[src/rtl/vx_dispatch_arb_if.sv]
// Dispatch lanes -> execute unit handshake bundle.
// Master drives lane requests and the sink ready; slave is the arbiter.
interface vx_dispatch_arb_if #(
  parameter int NUM_LANES = 4,
  parameter int DATAW     = 64
);
  localparam int LANEW = (NUM_LANES > 1) ? $clog2(NUM_LANES) : 1;

  logic [NUM_LANES-1:0]       in_valid;
  logic [NUM_LANES*DATAW-1:0] in_data;
  logic [NUM_LANES-1:0]       in_ready;
  logic                       out_valid;
  logic [DATAW-1:0]           out_data;
  logic [LANEW-1:0]           out_lane;
  logic                       out_ready;

  modport master (
    output in_valid, in_data, out_ready,
    input  in_ready, out_valid, out_data, out_lane
  );

  modport slave (
    input  in_valid, in_data, out_ready,
    output in_ready, out_valid, out_data, out_lane
  );
endinterface

[src/rtl/vx_dispatch_arb.sv]
// Round-robin arbiter of N dispatch lanes into one execute unit,
// buffered by a 2-entry FIFO of {lane, payload}.
module vx_dispatch_arb #(
  parameter int NUM_LANES = 4,
  parameter int DATAW     = 64,
  parameter int PERF_BITS = 32
) (
  input  logic                 clk,
  input  logic                 reset,
  vx_dispatch_arb_if.slave     bus,
  output logic [PERF_BITS-1:0] perf_stalls
);
  localparam int LANEW = (NUM_LANES > 1) ? $clog2(NUM_LANES) : 1;

  logic [LANEW-1:0]     rr_ptr;
  logic [LANEW-1:0]     grant_lane;
  logic [NUM_LANES-1:0] grant;
  logic                 found;
  int unsigned          scan;

  logic [LANEW-1:0] mem_lane [2];
  logic [DATAW-1:0] mem_data [2];
  logic             head;
  logic             tail;
  logic [1:0]       count;

  logic can_accept;
  logic push;
  logic pop;

  // can_accept depends on registered count only, so out_ready
  // never reaches in_ready combinationally.
  assign can_accept = (count != 2'd2);

  always_comb begin
    found      = 1'b0;
    grant_lane = '0;
    scan       = 0;
    for (int k = 0; k < NUM_LANES; k++) begin
      scan = (int'(rr_ptr) + k) % NUM_LANES;
      if (!found && bus.in_valid[LANEW'(scan)]) begin
        found      = 1'b1;
        grant_lane = LANEW'(scan);
      end
    end
  end

  always_comb begin
    grant = '0;
    if (can_accept && found && !reset)
      grant = NUM_LANES'(1) << grant_lane;
  end

  assign bus.in_ready  = grant;
  assign push          = |grant;
  assign bus.out_valid = (count != 2'd0);
  assign pop           = bus.out_valid & bus.out_ready;
  assign bus.out_data  = bus.out_valid ? mem_data[head] : '0;
  assign bus.out_lane  = bus.out_valid ? mem_lane[head] : '0;

  always_ff @(posedge clk or posedge reset) begin
    if (reset) begin
      rr_ptr      <= '0;
      head        <= 1'b0;
      tail        <= 1'b0;
      count       <= 2'd0;
      perf_stalls <= '0;
      mem_lane[0] <= '0;
      mem_lane[1] <= '0;
      mem_data[0] <= '0;
      mem_data[1] <= '0;
    end else begin
      if (push) begin
        mem_lane[tail] <= grant_lane;
        mem_data[tail] <= bus.in_data[int'(grant_lane)*DATAW +: DATAW];
        tail           <= ~tail;
        if (int'(grant_lane) == NUM_LANES - 1)
          rr_ptr <= '0;
        else
          rr_ptr <= grant_lane + LANEW'(1);
      end
      if (pop)
        head <= ~head;
      if (push && !pop)
        count <= count + 2'd1;
      else if (pop && !push)
        count <= count - 2'd1;
      if (|bus.in_valid && !push)
        perf_stalls <= perf_stalls + PERF_BITS'(1);
    end
  end
endmodule

[src/flat_wrapper.sv]
// flat-port wrapper written by rule: the top's interface ports become plain ports
module vx_dispatch_arb_flat 
#(
  parameter int NUM_LANES = 4,
  parameter int DATAW     = 64,
  parameter int PERF_BITS = 32
)
  (clk, reset, perf_stalls, bus_in_valid, bus_in_data, bus_out_ready, bus_in_ready, bus_out_valid, bus_out_data, bus_out_lane);
  vx_dispatch_arb_if #(.NUM_LANES(NUM_LANES), .DATAW(DATAW)) bus_i ();
  input  logic clk;
  input  logic reset;
  output logic [PERF_BITS-1:0] perf_stalls;
  input wire logic [$bits(bus_i.in_valid)-1:0] bus_in_valid;
  input wire logic [$bits(bus_i.in_data)-1:0] bus_in_data;
  input wire logic [$bits(bus_i.out_ready)-1:0] bus_out_ready;
  output wire logic [$bits(bus_i.in_ready)-1:0] bus_in_ready;
  output wire logic [$bits(bus_i.out_valid)-1:0] bus_out_valid;
  output wire logic [$bits(bus_i.out_data)-1:0] bus_out_data;
  output wire logic [$bits(bus_i.out_lane)-1:0] bus_out_lane;
  assign bus_i.in_valid = bus_in_valid;
  assign bus_i.in_data = bus_in_data;
  assign bus_i.out_ready = bus_out_ready;
  assign bus_in_ready = bus_i.in_ready;
  assign bus_out_valid = bus_i.out_valid;
  assign bus_out_data = bus_i.out_data;
  assign bus_out_lane = bus_i.out_lane;
  vx_dispatch_arb #(.NUM_LANES(NUM_LANES), .DATAW(DATAW), .PERF_BITS(PERF_BITS)) u_core (.clk(clk), .reset(reset), .bus(bus_i), .perf_stalls(perf_stalls));
endmodule
[config.mk]
export PLATFORM = asap7
export DESIGN_NAME = vx_dispatch_arb_flat
export DESIGN_NICKNAME = d
export VERILOG_FILES = /design/src/rtl/vx_dispatch_arb_if.sv /design/src/rtl/vx_dispatch_arb.sv /design/src/flat_wrapper.sv
export SDC_FILE = /design/constraint.sdc
export NUM_CORES = 1
export LEC_CHECK = 0
export ABC_AREA = 1
export BUFFER_PORTS_ARGS = -buffer_cell BUFx2_ASAP7_75t_R
export CORE_MARGIN = 1
export CORE_UTILIZATION = 50
export CORNER = WC
export CTS_BUF_LIST = BUFx4_ASAP7_75t_R BUFx8_ASAP7_75t_R BUFx16f_ASAP7_75t_R
export CTS_CLUSTER_DIAMETER = 50
export DETAILED_ROUTE_END_ITERATION = 10
export GPL_TIMING_DRIVEN = 0
export PLACE_DENSITY = 0.75
export RECOVER_POWER = 50
export SLEW_MARGIN = 25
export SYNTH_ARGS = -nofsm -noshare
export SYNTH_HDL_FRONTEND = slang
export SYNTH_SLANG_ARGS = --single-unit
[constraint.sdc]
# times in ps, capacitances in fF
create_clock -name clk -period 3160 [get_ports clk]
set_clock_uncertainty 10 [all_clocks]
set_input_delay 632 -clock clk [delete_from_list [all_inputs] [get_ports clk]]
set_output_delay 632 -clock clk [all_outputs]
set_load 1 [all_outputs]
[asap7_excerpts/config.mk]
# Some lines of asap7/config.mk
# The design's config.mk overrides what is set with ?=.
export DONT_USE_CELLS          = *x1p*_ASAP7* *xp*_ASAP7*
export DONT_USE_CELLS          += SDF* ICG*
export IO_PLACER_H             ?= M4
export IO_PLACER_V             ?= M5
export MIN_ROUTING_LAYER       ?= M2
export MIN_CLK_ROUTING_LAYER   ?= M4
export MAX_ROUTING_LAYER       ?= M7
[asap7_excerpts/tech.lef]
# Some lines of asap7/lef/asap7_tech_1x_201209.lef
LAYER M2
  TYPE ROUTING ;
  DIRECTION HORIZONTAL ;
  WIDTH 0.018 ;
  PITCH 0.045 0.036 ;
END M2
LAYER M3
  TYPE ROUTING ;
  DIRECTION VERTICAL ;
  PITCH 0.036 ;
  WIDTH 0.018 ;
END M3
LAYER M4
  TYPE ROUTING ;
  DIRECTION HORIZONTAL ;
  PITCH 0.048 ;
  WIDTH 0.024 ;
END M4
LAYER M5
  TYPE ROUTING ;
  DIRECTION VERTICAL ;
  PITCH 0.048 ;
  WIDTH 0.024 ;
END M5
LAYER M6
  TYPE ROUTING ;
  DIRECTION HORIZONTAL ;
  PITCH 0.064 ;
  WIDTH 0.032 ;
END M6
LAYER M7
  TYPE ROUTING ;
  DIRECTION VERTICAL ;
  PITCH 0.064 ;
  WIDTH 0.032 ;
  TYPE ROUTING ;
  DIRECTION VERTICAL ;
END M7
# Some lines of asap7/lef/asap7sc7p5t_28_R_1x_220121a.lef
SITE asap7sc7p5t
  CLASS CORE ;
  SIZE 0.054 BY 0.270 ;
END asap7sc7p5t
[asap7_excerpts/setRC.tcl]
# Some lines of asap7/setRC.tcl
# kohm/um and fF/um, for estimates until the routed wires are extracted.
set_layer_rc -layer M2 -resistance 4.62311E-02 -capacitance 1.84542E-01
set_layer_rc -layer M3 -resistance 3.63251E-02 -capacitance 1.53955E-01
set_layer_rc -layer M4 -resistance 2.03083E-02 -capacitance 1.89434E-01
set_layer_rc -layer M5 -resistance 1.93005E-02 -capacitance 1.71593E-01
set_layer_rc -layer M6 -resistance 1.18619E-02 -capacitance 1.76146E-01
set_layer_rc -layer M7 -resistance 1.25311E-02 -capacitance 1.47030E-01
set_wire_rc -signal -resistance 3.23151E-02 -capacitance 1.73323E-01
set_wire_rc -clock -resistance 5.13971E-02 -capacitance 1.44549E-01
[asap7_excerpts/cells.lib]
/* Excerpt of the cell library that the flow read, with its values unchanged. Cells: for some kinds
   of gate, the type with the most instances after synthesis. Some cells of the worst setup path
   after synthesis are included. Some of that path's arcs have their delay table, with only the
   index points near the path's slews and loads. Further tables are examples, with their first few
   index points only. Units and nominal conditions, the same in each file, are given once.
   Everything else is left out. */
/* asap7/lib/NLDM/asap7sc7p5t_AO_RVT_SS_nldm_211120.lib.gz */
library (asap7sc7p5t_AO_RVT_SS_nldm_211120) {
  delay_model : table_lookup;
  capacitive_load_unit (1,ff);
  leakage_power_unit : "1pW";
  time_unit : "1ps";
  voltage_unit : "1V";
  nom_temperature : 100;
  nom_voltage : 0.63;
  operating_conditions (PVT_0P63V_100C) {
    process : 1;
    temperature : 100;
    voltage : 0.63;
  }
  power_lut_template (power_template_7x7_x1) {
    variable_1 : input_transition_time;
    variable_2 : total_output_net_capacitance;
  }
  cell (AOI21x1_ASAP7_75t_R) {
    area : 0.11664;
    leakage_power () {
      value : 1808.77;
    }
    pin (Y) {
      direction : output;
      function : "(!A1 * !B) + (!A2 * !B)";
      internal_power () {
        related_pin : "B";
        when : "(!A1 * !A2)";
        rise_power (power_template_7x7_x1) {
          index_1 ("5, 10, 20");
          index_2 ("0.36, 0.72, 1.44");
          values ( \
            "0.200652, 0.203109, 0.205499", \
            "0.197194, 0.198497, 0.201879", \
            "0.193203, 0.194486, 0.19598" \
          );
        }
      }
    }
    pin (A1) {
      direction : input;
      capacitance : 1.02945;
    }
    pin (A2) {
      direction : input;
      capacitance : 0.885352;
    }
    pin (B) {
      direction : input;
      capacitance : 1.06635;
    }
  }
}
/* asap7/lib/NLDM/asap7sc7p5t_INVBUF_RVT_SS_nldm_220122.lib.gz */
library (asap7sc7p5t_INVBUF_RVT_SS_nldm_211120) {
  lu_table_template (delay_template_7x7_x1) {
    variable_1 : input_net_transition;
    variable_2 : total_output_net_capacitance;
  }
  cell (BUFx2_ASAP7_75t_R) {
    area : 0.0729;
    pin (Y) {
      direction : output;
      function : "A";
      timing () {
        related_pin : "A";
        timing_sense : positive_unate;
        timing_type : combinational;
        cell_rise (delay_template_7x7_x1) {
          index_1 ("20, 40");
          index_2 ("5.76, 11.52");
          values ( \
            "44.8399, 63.53", \
            "51.6744, 70.2806" \
          );
        }
      }
    }
    pin (A) {
      direction : input;
      capacitance : 0.5065;
    }
  }
  cell (INVx2_ASAP7_75t_R) {
    area : 0.05832;
    pin (Y) {
      direction : output;
      function : "!A";
      timing () {
        related_pin : "A";
        timing_sense : negative_unate;
        timing_type : combinational;
        cell_rise (delay_template_7x7_x1) {
          index_1 ("10, 20, 40, 80");
          index_2 ("1.44, 2.88");
          values ( \
            "10.9434, 15.7006", \
            "14.43, 19.3887", \
            "19.1038, 26.0429", \
            "25.2373, 34.8508" \
          );
        }
      }
    }
    pin (A) {
      direction : input;
      capacitance : 1.10936;
    }
  }
}
/* asap7/lib/NLDM/asap7sc7p5t_SEQ_RVT_SS_nldm_220123.lib */
library (asap7sc7p5t_SEQ_RVT_SS_nldm_220123) {
  power_lut_template (passive_power_template_7x1) {
    variable_1 : input_transition_time;
  }
  cell (DFFASRHQNx1_ASAP7_75t_R) {
    area : 0.37908;
    leakage_power () {
      value : 4004.39;
    }
    pin (QN) {
      direction : output;
      function : "IQN";
    }
    pin (CLK) {
      direction : input;
      capacitance : 0.433982;
      internal_power () {
        when : "(!D * !RESETN * !SETN * !QN)";
        rise_power (passive_power_template_7x1) {
          index_1 ("5, 10, 20");
          values ( \
            "0.212268, 0.210696, 0.208206" \
          );
        }
      }
    }
    pin (D) {
      direction : input;
      capacitance : 0.527811;
    }
    pin (RESETN) {
      direction : input;
      capacitance : 0.704025;
    }
    pin (SETN) {
      direction : input;
      capacitance : 1.02641;
    }
    ff (IQN,IQNN) {
      clear : "!SETN";
      clocked_on : "CLK";
      next_state : "!D";
      preset : "!RESETN";
    }
  }
}
/* asap7/lib/NLDM/asap7sc7p5t_SIMPLE_RVT_SS_nldm_211120.lib.gz */
library (asap7sc7p5t_SIMPLE_RVT_SS_nldm_211120) {
  lu_table_template (delay_template_7x7_x1) {
    variable_1 : input_net_transition;
    variable_2 : total_output_net_capacitance;
  }
  cell (AND3x1_ASAP7_75t_R) {
    area : 0.08748;
    pin (Y) {
      direction : output;
      function : "(A * B * C)";
      timing () {
        related_pin : "A";
        timing_sense : positive_unate;
        timing_type : combinational;
        cell_rise (delay_template_7x7_x1) {
          index_1 ("20, 40, 80");
          index_2 ("0.72, 1.44");
          values ( \
            "36.3848, 42.2546", \
            "42.2451, 48.0964", \
            "51.2541, 57.2655" \
          );
        }
      }
    }
    pin (A) {
      direction : input;
      capacitance : 0.548668;
    }
    pin (B) {
      direction : input;
      capacitance : 0.511133;
    }
    pin (C) {
      direction : input;
      capacitance : 0.510343;
    }
  }
  cell (NAND2x1_ASAP7_75t_R) {
    area : 0.08748;
    leakage_power () {
      value : 1019.9;
    }
    pin (Y) {
      direction : output;
      function : "(!A) + (!B)";
      timing () {
        related_pin : "B";
        timing_sense : negative_unate;
        timing_type : combinational;
        cell_fall (delay_template_7x7_x1) {
          index_1 ("20, 40, 80, 160");
          index_2 ("0.72, 1.44, 2.88, 5.76");
          values ( \
            "13.6523, 17.3212, 23.6727, 36.3268", \
            "17.6222, 22.6604, 30.5918, 43.5317", \
            "22.5577, 29.4689, 40.4363, 56.6554", \
            "28.3729, 38.0318, 53.0942, 75.6394" \
          );
        }
      }
    }
    pin (A) {
      direction : input;
      capacitance : 0.924899;
    }
    pin (B) {
      direction : input;
      capacitance : 0.924444;
    }
  }
}
* Use of the excerpt's cells after synthesis
Instances and area:
- AOI21x1 | number 265, area of all instances 30.910 µm²
- NAND2x1 | number 232, area of all instances 20.295 µm²
- DFFASRHQNx1 | number 170, area of all instances 64.444 µm²
- BUFx2 | number 150, area of all instances 10.935 µm²
- AND3x1 | number 14, area of all instances 1.225 µm²
- INVx2 | number 2, area of all instances 0.117 µm²
- other types (26) | number 664, area of all instances 62.854 µm²
- all cells | number 1497, area of all instances 190.779 µm²

* Slew, load and delay along the worst setup path after synthesis
OpenSTA, ideal clock, no wires.
Launch: path kind input -> output, arrival at the input port 632.0 ps
Arc by arc:
- INVx1 | timing arc A->Y, edge in and out fall->rise, slew at the input 0.0 ps, fanout 3, load 2.75 fF, arc delay 21.3 ps, arrival at the output 653.3 ps
- NAND2x1 | timing arc B->Y, edge in and out rise->fall, slew at the input 42.6 ps, fanout 1, load 0.92 fF, arc delay 19.4 ps, arrival at the output 672.7 ps
- NAND2x1 | timing arc B->Y, edge in and out fall->rise, slew at the input 21.3 ps, fanout 2, load 1.85 fF, arc delay 25.5 ps, arrival at the output 698.2 ps
- NAND2x1 | timing arc B->Y, edge in and out rise->fall, slew at the input 37.1 ps, fanout 2, load 1.92 fF, arc delay 24.5 ps, arrival at the output 722.6 ps
- NAND2x1 | timing arc A->Y, edge in and out fall->rise, slew at the input 28.2 ps, fanout 2, load 1.02 fF, arc delay 25.2 ps, arrival at the output 747.8 ps
- AND3x1 | timing arc C->Y, edge in and out rise->rise, slew at the input 28.4 ps, fanout 1, load 1.93 fF, arc delay 48.4 ps, arrival at the output 796.2 ps
- NOR2x2 | timing arc B->Y, edge in and out rise->fall, slew at the input 36.6 ps, fanout 6, load 4.17 fF, arc delay 28.4 ps, arrival at the output 824.7 ps
- INVx2 | timing arc A->Y, edge in and out fall->rise, slew at the input 33.4 ps, fanout 4, load 2.64 fF, arc delay 22.8 ps, arrival at the output 847.5 ps
- BUFx2 | timing arc A->Y, edge in and out rise->rise, slew at the input 27.0 ps, fanout 10, load 9.04 fF, arc delay 57.9 ps, arrival at the output 905.3 ps
- AND3x1 | timing arc A->Y, edge in and out rise->rise, slew at the input 69.3 ps, fanout 1, load 1.00 fF, arc delay 51.2 ps, arrival at the output 956.5 ps
End of the path: arrival time 956.5 ps, data required time 2518.0 ps, slack 1561.5 ps

==> impl_table.tex <==
\begin{tabular}{lr}
\hline
Metric & Value \\
\hline
\multicolumn{2}{l}{\textbf{STA}} \\
Final hold viol count & 0 \\
Setup TNS & 0 ps \\
Count of pins over their slew limit & 0 \\
Tightest slew margin relative to the limit & 0.107 \\
Unrepaired setup endpoints after global routing & no \\
Time the final worst path needs with I/O delays and setup & 1743 ps \\
Max Clk Rate & 0.574 GHz \\
Slew at the pin closest to its max-slew limit & 286 ps \\
Count of final setup violators & 0 \\
Part of the cycle the worst path needs & 0.551 \\
\multicolumn{2}{l}{\textbf{Finish}} \\
Antenna fix cells & 0 \\
Nets@finish & 2319 \\
Ratio of cells with drive above 1 in the final layout & 0.367 \\
Synth-to-layout area growth & 23.6\% \\
\multicolumn{2}{l}{\textbf{Run}} \\
MaxCap Viol Count & 0 \\
\multicolumn{2}{l}{\textbf{Worst setup path}} \\
Startpoint of the worst register-to-register path & u\_core.rr\_ptr[0] \\
Required time of the critical path & 2518 ps \\
Register-to-register path setup slack & 2446 ps \\
Reg-to-Reg End & u\_core.mem\_data[106] \\
Kind of start point of the critical path & input pin \\
R2R depth & 15 \\
Category of the critical setup timing path & in -> out \\
Critical path data arrival time & 1101 ps \\
Crit path capture type & output port \\
Largest fanout of any net on the critical path & 10 \\
\multicolumn{2}{l}{\textbf{Clock tree}} \\
Number of buffers added by the clock tree synthesis step & 17 \\
Later-pin clock latency in the skew report & 164 ps \\
Post-CTS sizing & 0 \\
Number of clock sinks & 170 \\
Hold-fix buffers at CTS & 0 \\
Setup bufs post-CTS & 0 \\
H-Tree Depth & 4 \\
TritonCTS clock tree & done \\
Clock root buffer master & BUFx4\_ASAP7\_75t\_R \\
Clock Tree Buf Depth & 2 \\
Clock-pin slew on the worst setup and hold paths & 22 ps \\
\multicolumn{2}{l}{\textbf{Logic synthesis}} \\
Post-Syn Instances & 1497 \\
Number of distinct library cells after synthesis & 32 \\
Proportion of synthesized chip area in sequential cells & 0.338 \\
Number of warning messages in the yosys log & 1 \\
Mean Syn Cell Area & 0.127 µm² \\
Number of synthesized register bits & 170 \\
Total standard cell area after synthesis & 191 µm² \\
\multicolumn{2}{l}{\textbf{Global route}} \\
Number of global-route vias before repair & 14600 \\
Overflow after GRT & 0 \\
Largest net degree at the start of global routing & 31 \\
Global-route wire length before repair & 7620 µm \\
Overall fraction of global-route tracks in use & 0.130 \\
\multicolumn{2}{l}{\textbf{Placement}} \\
Number of port buffers & 365 \\
Final HPWL from detailed placement & 3880 µm \\
Gp weighted congestion & 0.581 \\
\multicolumn{2}{l}{\textbf{Die}} \\
Core Area & 379 µm² \\
Count of boundary I/O pins & 366 \\
Overall die width & 21.5 µm \\
Standard-cell row count & 72 \\
Area of the die & 464 µm² \\
Chip height & 21.5 µm \\
Initial standard-cell utilization of the core & 0.503 \\
\multicolumn{2}{l}{\textbf{Routing}} \\
Wire length on M2 & 1790 µm \\
Vias per cell & 6.88 \\
Average routed wire per standard cell & 2.23 µm \\
Antenna Nets Post-Route & 0 \\
Number of detailed-routing iterations run before antenna repair & 4 \\
Sum of M4 wire segment lengths after detailed routing & 536 µm \\
Starting DRT DRC Count & 271 \\
M3 wire length & 2420 µm \\
Vias & 15200 \\
Final wirelength & 4950 µm \\
Remaining DRCs & 0 \\
\multicolumn{2}{l}{\textbf{Hold path}} \\
Worst Hold Path EP & u\_core.perf\_stalls[20] \\
HP Start & u\_core.perf\_stalls[20] \\
Path type of the worst min-delay path & reg -> reg \\
Worst hold path stage count & 1 \\
\multicolumn{2}{l}{\textbf{Run status}} \\
Result of the run & complete, no violations \\
\hline
\end{tabular}
flip-flops by register name, indices dropped and copies added, names as in the netlist:
signal	flops
u_core.count	2
u_core.head	1
u_core.mem_data	128
u_core.mem_lane	4
u_core.perf_stalls	32
u_core.rr_ptr	2
u_core.tail	1
cells in the final DEF, fill, tap and decap left out, types with 4 or more instances in the layout:
master                     n
OA21x2_ASAP7_75t_R         4
AND4x1_ASAP7_75t_R         7
INVx3_ASAP7_75t_R          6
AOI21x1_ASAP7_75t_R      265
NOR2x1_ASAP7_75t_R       166
OAI21x1_ASAP7_75t_R      139
INVx1_ASAP7_75t_R        119
BUFx4_ASAP7_75t_R          6
AO21x1_ASAP7_75t_R        12
BUFx6f_ASAP7_75t_R         9
TIEHIx1_ASAP7_75t_R      170
NAND3x1_ASAP7_75t_R        5
OR3x1_ASAP7_75t_R          5
BUFx16f_ASAP7_75t_R       16
DFFASRHQNx1_ASAP7_75t_R  170
NAND2x1_ASAP7_75t_R      232
AND2x2_ASAP7_75t_R        75
BUFx2_ASAP7_75t_R        523
BUFx3_ASAP7_75t_R          8
AND3x1_ASAP7_75t_R        14
OA211x2_ASAP7_75t_R       66
BUFx4f_ASAP7_75t_R         6
INVx4_ASAP7_75t_R          4
XOR2x2_ASAP7_75t_R        27
critical path, cell delays in order:
cell	delay, ps
BUFx2_ASAP7_75t_R	27
INVx1_ASAP7_75t_R	30
NAND2x1_ASAP7_75t_R	22
NAND2x1_ASAP7_75t_R	29
NAND2x1_ASAP7_75t_R	27
NAND2x1_ASAP7_75t_R	28
AND3x1_ASAP7_75t_R	42
NOR2x1_ASAP7_75t_R	55
INVx2_ASAP7_75t_R	40
BUFx2_ASAP7_75t_R	73
AND3x1_ASAP7_75t_R	55
BUFx2_ASAP7_75t_R	30
cells in the mapped netlist, drive strengths merged:
cell type | n | share of area
AND2 | 75 | 0.034
AOI22 | 1 | 0.00076
BUF | 176 | 0.073
XOR2 | 27 | 0.023
INV | 121 | 0.028
TIEHI | 1 | 0.00023
AO21 | 12 | 0.0055
OR4 | 1 | 0.00053
OA211 | 66 | 0.040
OAI22 | 1 | 0.00076
AOI21 | 265 | 0.16
NAND2 | 233 | 0.11
OAI21 | 139 | 0.085
AND3 | 14 | 0.0064
OA22 | 1 | 0.00076
NOR3 | 3 | 0.0025
NOR2 | 166 | 0.076
OR3 | 5 | 0.0023
DFFASRHQN | 170 | 0.34
XNOR2 | 3 | 0.0025
OA21 | 4 | 0.0021
NAND3 | 5 | 0.0042
AND4 | 7 | 0.0037
OR2 | 1 | 0.00046
layout make-up:
| type | instances | area [µm²] |
|---|---|---|
| fill | 2134 | 143 |
| tie | 170 | 7.44 |
| clock buffer | 21 | 5.64 |
| timing repair buffer | 371 | 27.0 |
| multi-input combinational | 1029 | 107 |
| clock inverter | 11 | 0.889 |
| tap | 144 | 4.20 |
| buffer | 176 | 13.9 |
| sequential | 170 | 64.4 |
| inverter | 121 | 5.34 |
through the flow:
step | std cells | setup WS, ps | area [µm²] | hold WS (ps) | util
after global routing | 2213 | 1402 | 236 | 91.3 | 0.622
final | 2213 | 1417 | 236 | 87.4 | 0.622
after floorplan | 1666 | 1562 | 198 | 81.4 | -
after global placement | 2175 | 1441 | 229 | 85.8 | 0.604
after detailed placement | 2181 | 1441 | 231 | 86.4 | 0.609
after CTS | 2213 | 1440 | 237 | 87.7 | 0.626
worst max-delay path by stage:
stage / slack, ps / to / cells after the start / from
after floorplan: 1562 / bus_in_ready[2] / 10 / bus_in_valid[2]
after global placement: 1441 / u_core.mem_data[36] / 2 / reset
after detailed placement: 1441 / bus_in_ready[2] / 12 / bus_in_valid[2]
after CTS: 1440 / bus_in_ready[2] / 12 / bus_in_valid[2]
after global routing: 1402 / bus_in_ready[2] / 12 / bus_in_valid[2]
final: 1417 / bus_in_ready[2] / 12 / bus_in_valid[2]
routing by layer:
metal / track usage / vias to the layer above / part of all wire
M1: - / 5753 / -
M2: 0.299 / 8270 / 0.36
M3: 0.263 / 972 / 0.49
M4: 0.0422 / 239 / 0.11
M5: 0.0326 / 2 / 0.040
M6: 0 / 0 / 0
M7: 0 / - / 0
cells by family after synthesis:
group,count (synthesis),share of synthesized area
other,1,0.000229
buffers and inverters,297,0.101
XOR/XNOR,30,0.0252
AO/OA/AOI/OAI,489,0.297
AND/OR/NAND/NOR,510,0.238
flip-flops,170,0.338
Power is left out: the tool's default activity adds up to more than one toggle a clock period on the data nets, which glitch-free logic cannot reach.
